===== config.mk =====
export PLATFORM = asap7
export DESIGN_NAME = lfsr_seq_ctrl
export DESIGN_NICKNAME = d
export VERILOG_FILES = /design/src/rtl/lfsr_pkg.sv /design/src/rtl/lfsr5_step.sv /design/src/rtl/lfsr_seq_ctrl.sv
export SDC_FILE = /design/constraint.sdc
export NUM_CORES = 1
export LEC_CHECK = 0
export BUFFER_PORTS_ARGS = -buffer_cell BUFx2_ASAP7_75t_R
export CAP_MARGIN = 40
export CORE_AREA = 1 1 7.5 5.8
export CORNER = TC
export DETAILED_ROUTE_END_ITERATION = 6
export DIE_AREA = 0 0 8.5 6.8
export PLACE_DENSITY_LB_ADDON = 0.25
export SKIP_CTS_REPAIR_TIMING = 1
export SLEW_MARGIN = 10
export SYNTH_ARGS = -nofsm -noshare
export SYNTH_HDL_FRONTEND = slang
export SYNTH_SLANG_ARGS = --single-unit

===== constraint.sdc =====
# times in ps, capacitances in fF
create_clock -name clk -period 330 [get_ports clk]
set_clock_uncertainty 5 [all_clocks]
set_input_delay 66 -clock clk [delete_from_list [all_inputs] [get_ports clk]]
set_output_delay 66 -clock clk [all_outputs]
set_load 2 [all_outputs]

===== src/rtl/lfsr_pkg.sv =====
// Shared constants, FSM state encoding and the LFSR next-state function
// for the LFSR sequencer.
package lfsr_pkg;

  localparam int LFSR_W = 5;
  localparam int CNT_W  = 5;

  // Loaded in place of an all-zero seed, which would lock the LFSR up.
  localparam logic [LFSR_W-1:0] ZERO_SEED_SUB     = 5'b00001;
  localparam logic [LFSR_W-1:0] SEED_INIT_DEFAULT = 5'b00001;

  typedef enum logic [1:0] {
    IDLE    = 2'd0,
    STEP    = 2'd1,
    DELIVER = 2'd2
  } state_e;

  // One LFSR advance.
  function automatic logic [LFSR_W-1:0] lfsr_next(input logic [LFSR_W-1:0] s);
    logic [LFSR_W-1:0] n;
    n[0] = s[1] ^ s[0];
    n[1] = s[2] ^ s[0];
    n[2] = s[3];
    n[3] = s[4] ^ s[0];
    n[4] = s[0];
    return n;
  endfunction

endpackage


===== src/rtl/lfsr5_step.sv =====
// 5-bit LFSR register with load / advance / hold control.
// Load has priority over advance; with neither asserted the value holds.
module lfsr5_step
  import lfsr_pkg::*;
#(
  parameter logic [LFSR_W-1:0] SEED_INIT = SEED_INIT_DEFAULT
) (
  input  logic              clk,
  input  logic              rst_n,
  input  logic              load,
  input  logic              advance,
  input  logic [LFSR_W-1:0] seed,
  output logic [LFSR_W-1:0] q
);

  // LFSR state: reset to SEED_INIT, load (zero seed substituted) or advance.
  always_ff @(posedge clk or negedge rst_n) begin
    if (!rst_n) begin
      q <= SEED_INIT;
    end else if (load) begin
      q <= (seed == '0) ? ZERO_SEED_SUB : seed;
    end else if (advance) begin
      q <= lfsr_next(q);
    end
  end

endmodule


===== src/rtl/lfsr_seq_ctrl.sv =====
// LFSR sequencer: round-robin arbitration between two requesters, STEPS
// LFSR advances per service, then the value is presented until accepted.
//
// Handshake: a requester raises req[i] and holds it. gnt[i] marks the
// requester being served. While rnd_valid=1 the granted requester may take
// rnd_data; it signals acceptance by dropping req[i], which ends the
// service on the next edge. Dropping req[i] before rnd_valid abandons the
// service: stepping still runs to completion, then no data is offered.
module lfsr_seq_ctrl
  import lfsr_pkg::*;
#(
  parameter int                STEPS     = 5,
  parameter logic [LFSR_W-1:0] SEED_INIT = SEED_INIT_DEFAULT
) (
  input  logic              clk,
  input  logic              rst_n,
  input  logic              seed_wr,
  input  logic [LFSR_W-1:0] seed,
  input  logic [1:0]        req,
  output logic [1:0]        gnt,
  output logic              rnd_valid,
  output logic [LFSR_W-1:0] rnd_data,
  output logic              busy,
  output logic [1:0]        state_dbg
);

  localparam logic [CNT_W-1:0] STEPS_CNT = CNT_W'(STEPS);

  state_e           state_q, state_d;
  logic [CNT_W-1:0] cnt_q, cnt_d;
  logic [1:0]       gnt_q, gnt_d;
  logic             ptr_q, ptr_d;    // requester holding priority
  logic             drop_q, drop_d;  // granted req seen low during STEP
  logic             lfsr_load;
  logic             lfsr_adv;
  logic             winner;
  logic             held;
  logic [LFSR_W-1:0] lfsr_q;

  lfsr5_step #(
    .SEED_INIT (SEED_INIT)
  ) u_lfsr (
    .clk     (clk),
    .rst_n   (rst_n),
    .load    (lfsr_load),
    .advance (lfsr_adv),
    .seed    (seed),
    .q       (lfsr_q)
  );

  // Round-robin pick: the priority holder wins if requesting, else the other.
  always_comb begin
    winner = 1'b0;
    if (ptr_q) winner = req[1] ? 1'b1 : 1'b0;
    else       winner = req[0] ? 1'b0 : 1'b1;
  end

  // Granted requester still holding its request.
  assign held = |(req & gnt_q);

  // Next-state and control decode for the IDLE/STEP/DELIVER sequencer.
  always_comb begin
    state_d   = state_q;
    cnt_d     = cnt_q;
    gnt_d     = gnt_q;
    ptr_d     = ptr_q;
    drop_d    = drop_q;
    lfsr_load = 1'b0;
    lfsr_adv  = 1'b0;
    case (state_q)
      IDLE: begin
        if (seed_wr) begin
          lfsr_load = 1'b1;
        end else if (req != 2'b00) begin
          gnt_d   = winner ? 2'b10 : 2'b01;
          cnt_d   = STEPS_CNT;
          drop_d  = 1'b0;
          state_d = STEP;
        end
      end
      STEP: begin
        if (!held) drop_d = 1'b1;
        if (cnt_q != '0) begin
          lfsr_adv = 1'b1;
          cnt_d    = cnt_q - 5'd1;
        end else if (drop_q || !held) begin
          // Abandoned service: no data phase, priority still passes on.
          state_d = IDLE;
          gnt_d   = 2'b00;
          ptr_d   = ~gnt_q[1];
        end else begin
          state_d = DELIVER;
        end
      end
      DELIVER: begin
        if (!held) begin
          state_d = IDLE;
          gnt_d   = 2'b00;
          ptr_d   = ~gnt_q[1];
        end
      end
      default: begin
        state_d = IDLE;
        gnt_d   = 2'b00;
      end
    endcase
  end

  // Sequencer state registers.
  always_ff @(posedge clk or negedge rst_n) begin
    if (!rst_n) begin
      state_q <= IDLE;
      cnt_q   <= '0;
      gnt_q   <= 2'b00;
      ptr_q   <= 1'b0;
      drop_q  <= 1'b0;
    end else begin
      state_q <= state_d;
      cnt_q   <= cnt_d;
      gnt_q   <= gnt_d;
      ptr_q   <= ptr_d;
      drop_q  <= drop_d;
    end
  end

  assign gnt       = gnt_q;
  assign rnd_valid = (state_q == DELIVER);
  assign busy      = (state_q != IDLE);
  assign rnd_data  = lfsr_q;
  assign state_dbg = state_q;

endmodule


==> Flow_metrics.wiki <==
{| class="wikitable"
! Metric !! Value
|-
| Outcome || finished, final reports clean
|-
| Clk Tree Root Cell || BUFx2_ASAP7_75t_R
|-
| Wirelength, routed || approximately 260 um
|-
| Final worst-path cycle share || 86.4%
|-
| Buffering stage count on the worst path with inverters included || 3
|-
| LEAKAGE || 0.0110 uW
|-
| Pin count of the biggest net entering global routing || 17
|-
| Power density of the placed cells || between 20,000 and 25,000 nW/um2
|-
| FMAX || about 3.5 GHz
|-
| Max stage delay cell, worst path || DFFASRHQNx1_ASAP7_75t_R
|-
| Die height || between 6 and 7 um
|-
| Post-detailed-placement half-perimeter wirelength || just over 200 um
|-
| Number of max-cap violations || 0
|-
| Via density per instance || just under 6
|-
| Number of standard cells after synthesis || a little under 100
|-
| Area of the die || 57.8 um2
|-
| Detailed Route Iter0 Violations || 16
|-
| Slew at the pin with the worst max-slew slack || around 75 ps
|-
| Number of buffers added on ports || 20
|-
| CTS sink count || 16
|-
| Final count of negative-setup-slack endpoints || 0
|-
| HP Class || in2async
|-
| Gate family responsible for the most delay along the worst path || flip-flops
|-
| Wire length of the first global-routing pass || roughly 440 um
|-
| Via count of the routed design || around 1,000
|-
| Final layout net count || 146
|-
| Final total negative setup slack || 0 ps
|-
| Sequential fraction of the synthesis area || 43.5%
|-
| Area taken by flip-flops and latches || slightly above 6 um2
|-
| FP Rows || 17
|-
| Area of combinational cells with multiple inputs || approximately 6.8 um2
|-
| Gpl congestion || around 0.47
|-
| Boundary pin count || 21
|-
| Data required time at the worst endpoint || roughly 260 ps
|-
| Critical path peak fanout || 6
|-
| Number of filler cells placed in the layout || between 150 and 200
|-
| Clock buffers created by TritonCTS || 3
|-
| Most frequent standard cell in the layout excluding fill and tap cells || BUFx2_ASAP7_75t_R
|-
| Most frequent cells in the layout || BUFx2_ASAP7_75t_R (23), INVx1_ASAP7_75t_R (17), DFFASRHQNx1_ASAP7_75t_R (16), TIEHIx1_ASAP7_75t_R (16), NAND2x1_ASAP7_75t_R (12)
|-
| Critical Path Source Type || register
|-
| Clock transition at the register clock pins on the worst setup and hold paths after CTS || a little under 30 ps
|-
| Pre-Repair DR Iteration Count || 2
|-
| Clock network latency to the later pin of the worst-skew pair || approximately 45 ps
|-
| Number of buffers on the longest clock path || 2
|-
| Share of final-layout standard cells stronger than drive strength 1 || between 30% and 40%
|-
| H-tree depth || 1
|-
| Register bit count reported by yosys || 16
|-
| Number of distinct library cells after synthesis || 27
|-
| Internal power of the cells || roughly 220 uW
|-
| Combinational group share of total power || 55.9%
|-
| Final Slew Violations || 0
|-
| # DRC || 0
|-
| Mean instance size in the synthesized netlist || ~0.14 um2
|-
| Post-route antenna net violation count || 0
|-
| Portion of total power attributed to the clock network || 10.5%
|-
| Tot GR Track Use || 6.38%
|-
| Worst hold slack || approximately 18 ps
|-
| Crit path DAT || 214 ps
|-
| Switching part of the total power || 39.2%
|-
| Post-detailed-route wirelength per cell || between 1.5 and 2 um
|-
| Net switching power of the design || 140 uW
|-
| N_diodes || 0
|-
| Syn-to-layout area delta || 23.2%
|-
| Category of the most critical setup path || reg2out
|-
| Vias in the first global route || 983
|-
| Die X || approximately 8.5 um
|-
| Reg power frac || 33.6%
|-
| Initial core utilization || around 47%
|-
| Min cycle time layout || 285 ps
|-
| Mapped cell area || 13.9 um2
|-
| Cells along the critical path || INVx3 > NAND2x1 > INVx1 > BUFx2
|-
| CTS tree || built
|-
| Count of endpoints failing hold in the final timing report || 0
|-
| Crit. End Element || output port
|-
| Standard cell core area || between 20 and 30 um2
|-
| Relative slew margins || roughly three quarters
|-
| Leftover overflow at the end of global routing || 0
|-
| Crit-path max cell delay || around 83 ps
|-
| Yosys warning total || 1
|-
| Setup repair after global routing missed its margin || no
|-
| Worst vdd ir || slightly above 0.004 V
|}
==> sequential cells by signal, summed over array words and instances (netlist names) <==
register   flops
gnt            2
cnt_q          5
state_dbg      2
u_lfsr.q       5
ptr_q          1
drop_q         1
==> cells in the mapped netlist (all sizes together) <==
master     instances  area [um2]
OA22               1       0.146
OR4                1       0.102
AOI22              2       0.292
AND3               3       0.262
XNOR2              1       0.160
AO21               5       0.481
DFFASRHQN         16        6.07
TIEHI              1      0.0437
AND5               1       0.292
OAI21              2       0.233
BUF                1       0.262
OA21               8       0.816
OR2                2       0.175
AO221              1       0.146
NOR2               3       0.262
XOR2               3       0.481
AND2               2       0.175
OA211              5       0.583
OR3                3       0.277
INV               18       0.816
OAI22              3       0.437
AO32               2       0.233
NAND2             13        1.20
==> final timing paths <==
check	start	end	slack [ps]	cells after the start
max in group asynchronous	rst_n	u_lfsr.q[0]$_DFFE_PN1P_	259	1
min in group clk	seed[1]	u_lfsr.q[1]$_DFFE_PN0P_	33	2
hold / removal	rst_n	cnt_q[4]$_DFFE_PN0P_	18	1
setup / recovery	state_dbg[1]$_DFFE_PN0P_	rnd_valid	45	4
hold reg to reg	gnt[0]$_DFFE_PN0P_	gnt[0]$_DFFE_PN0P_	51	1
setup reg to reg	cnt_q[0]$_DFFE_PN0P_	u_lfsr.q[4]$_DFFE_PN0P_	52	5
==> power by group through the flow <==
stage | clock (uW) | combinational, uW | sequential (uW)
5_1_grt | 40.1 | 210 | 122
6_report | 37.5 | 200 | 120
4_1_cts | 38.2 | 200 | 120
3_5_place_dp | 0 | 199 | 122
2_1_floorplan | 0 | 179 | 118
3_3_place_gp | 0 | 198 | 121
==> metal layers <==
metal | wire [um] | vias up | global-route usage (%)
M6 | 0 | 0 | 0
M7 | 0 | - | 0
M4 | 20 | 21 | 2.96
M1 | - | 387 | -
M5 | 20 | 0 | 3.48
M2 | 99 | 536 | 13.2
M3 | 115 | 56 | 11.9
==> per-stage QoR <==
| step | util, % | setup WS [ps] | instance area (um2) | std cells | total power [uW] |
|---|---|---|---|---|---|
| detailed placement | 56.9 | 56.6 | 16.8 | 165 | 321 |
| global route | 58.2 | 35.6 | 17.2 | 169 | 373 |
| global placement | 56.9 | 61.9 | 16.8 | 165 | 319 |
| floorplan | - | 70.8 | 14.6 | 112 | 296 |
| CTS | 58.2 | 44.0 | 17.2 | 169 | 358 |
| finish | 58.2 | 45.0 | 17.2 | 169 | 358 |
==> cell type report <==
| class | count | area share [%] |
|---|---|---|
| Multi-Input combinational cell | 61 | 39.3 |
| Timing Repair Buffer | 20 | 8.49 |
| Inverter | 18 | 4.75 |
| Clock buffer | 4 | 2.29 |
| Tap cell | 34 | 5.77 |
| Tie cell | 16 | 4.07 |
| Sequential cell | 16 | 35.3 |
==> kinds of logic after synthesis <==
kind of cell / after synthesis / synth area share (%)
DFF: 16 / 43.5
other: 1 / 0.314
xor gates and xnor gates: 4 / 4.60
AOI/OAI and AO/OA: 29 / 24.2
buffers and inverters: 19 / 7.74
and+or+nand+nor: 28 / 19.7
No activity file was read; power rests on OpenSTA's default activity.
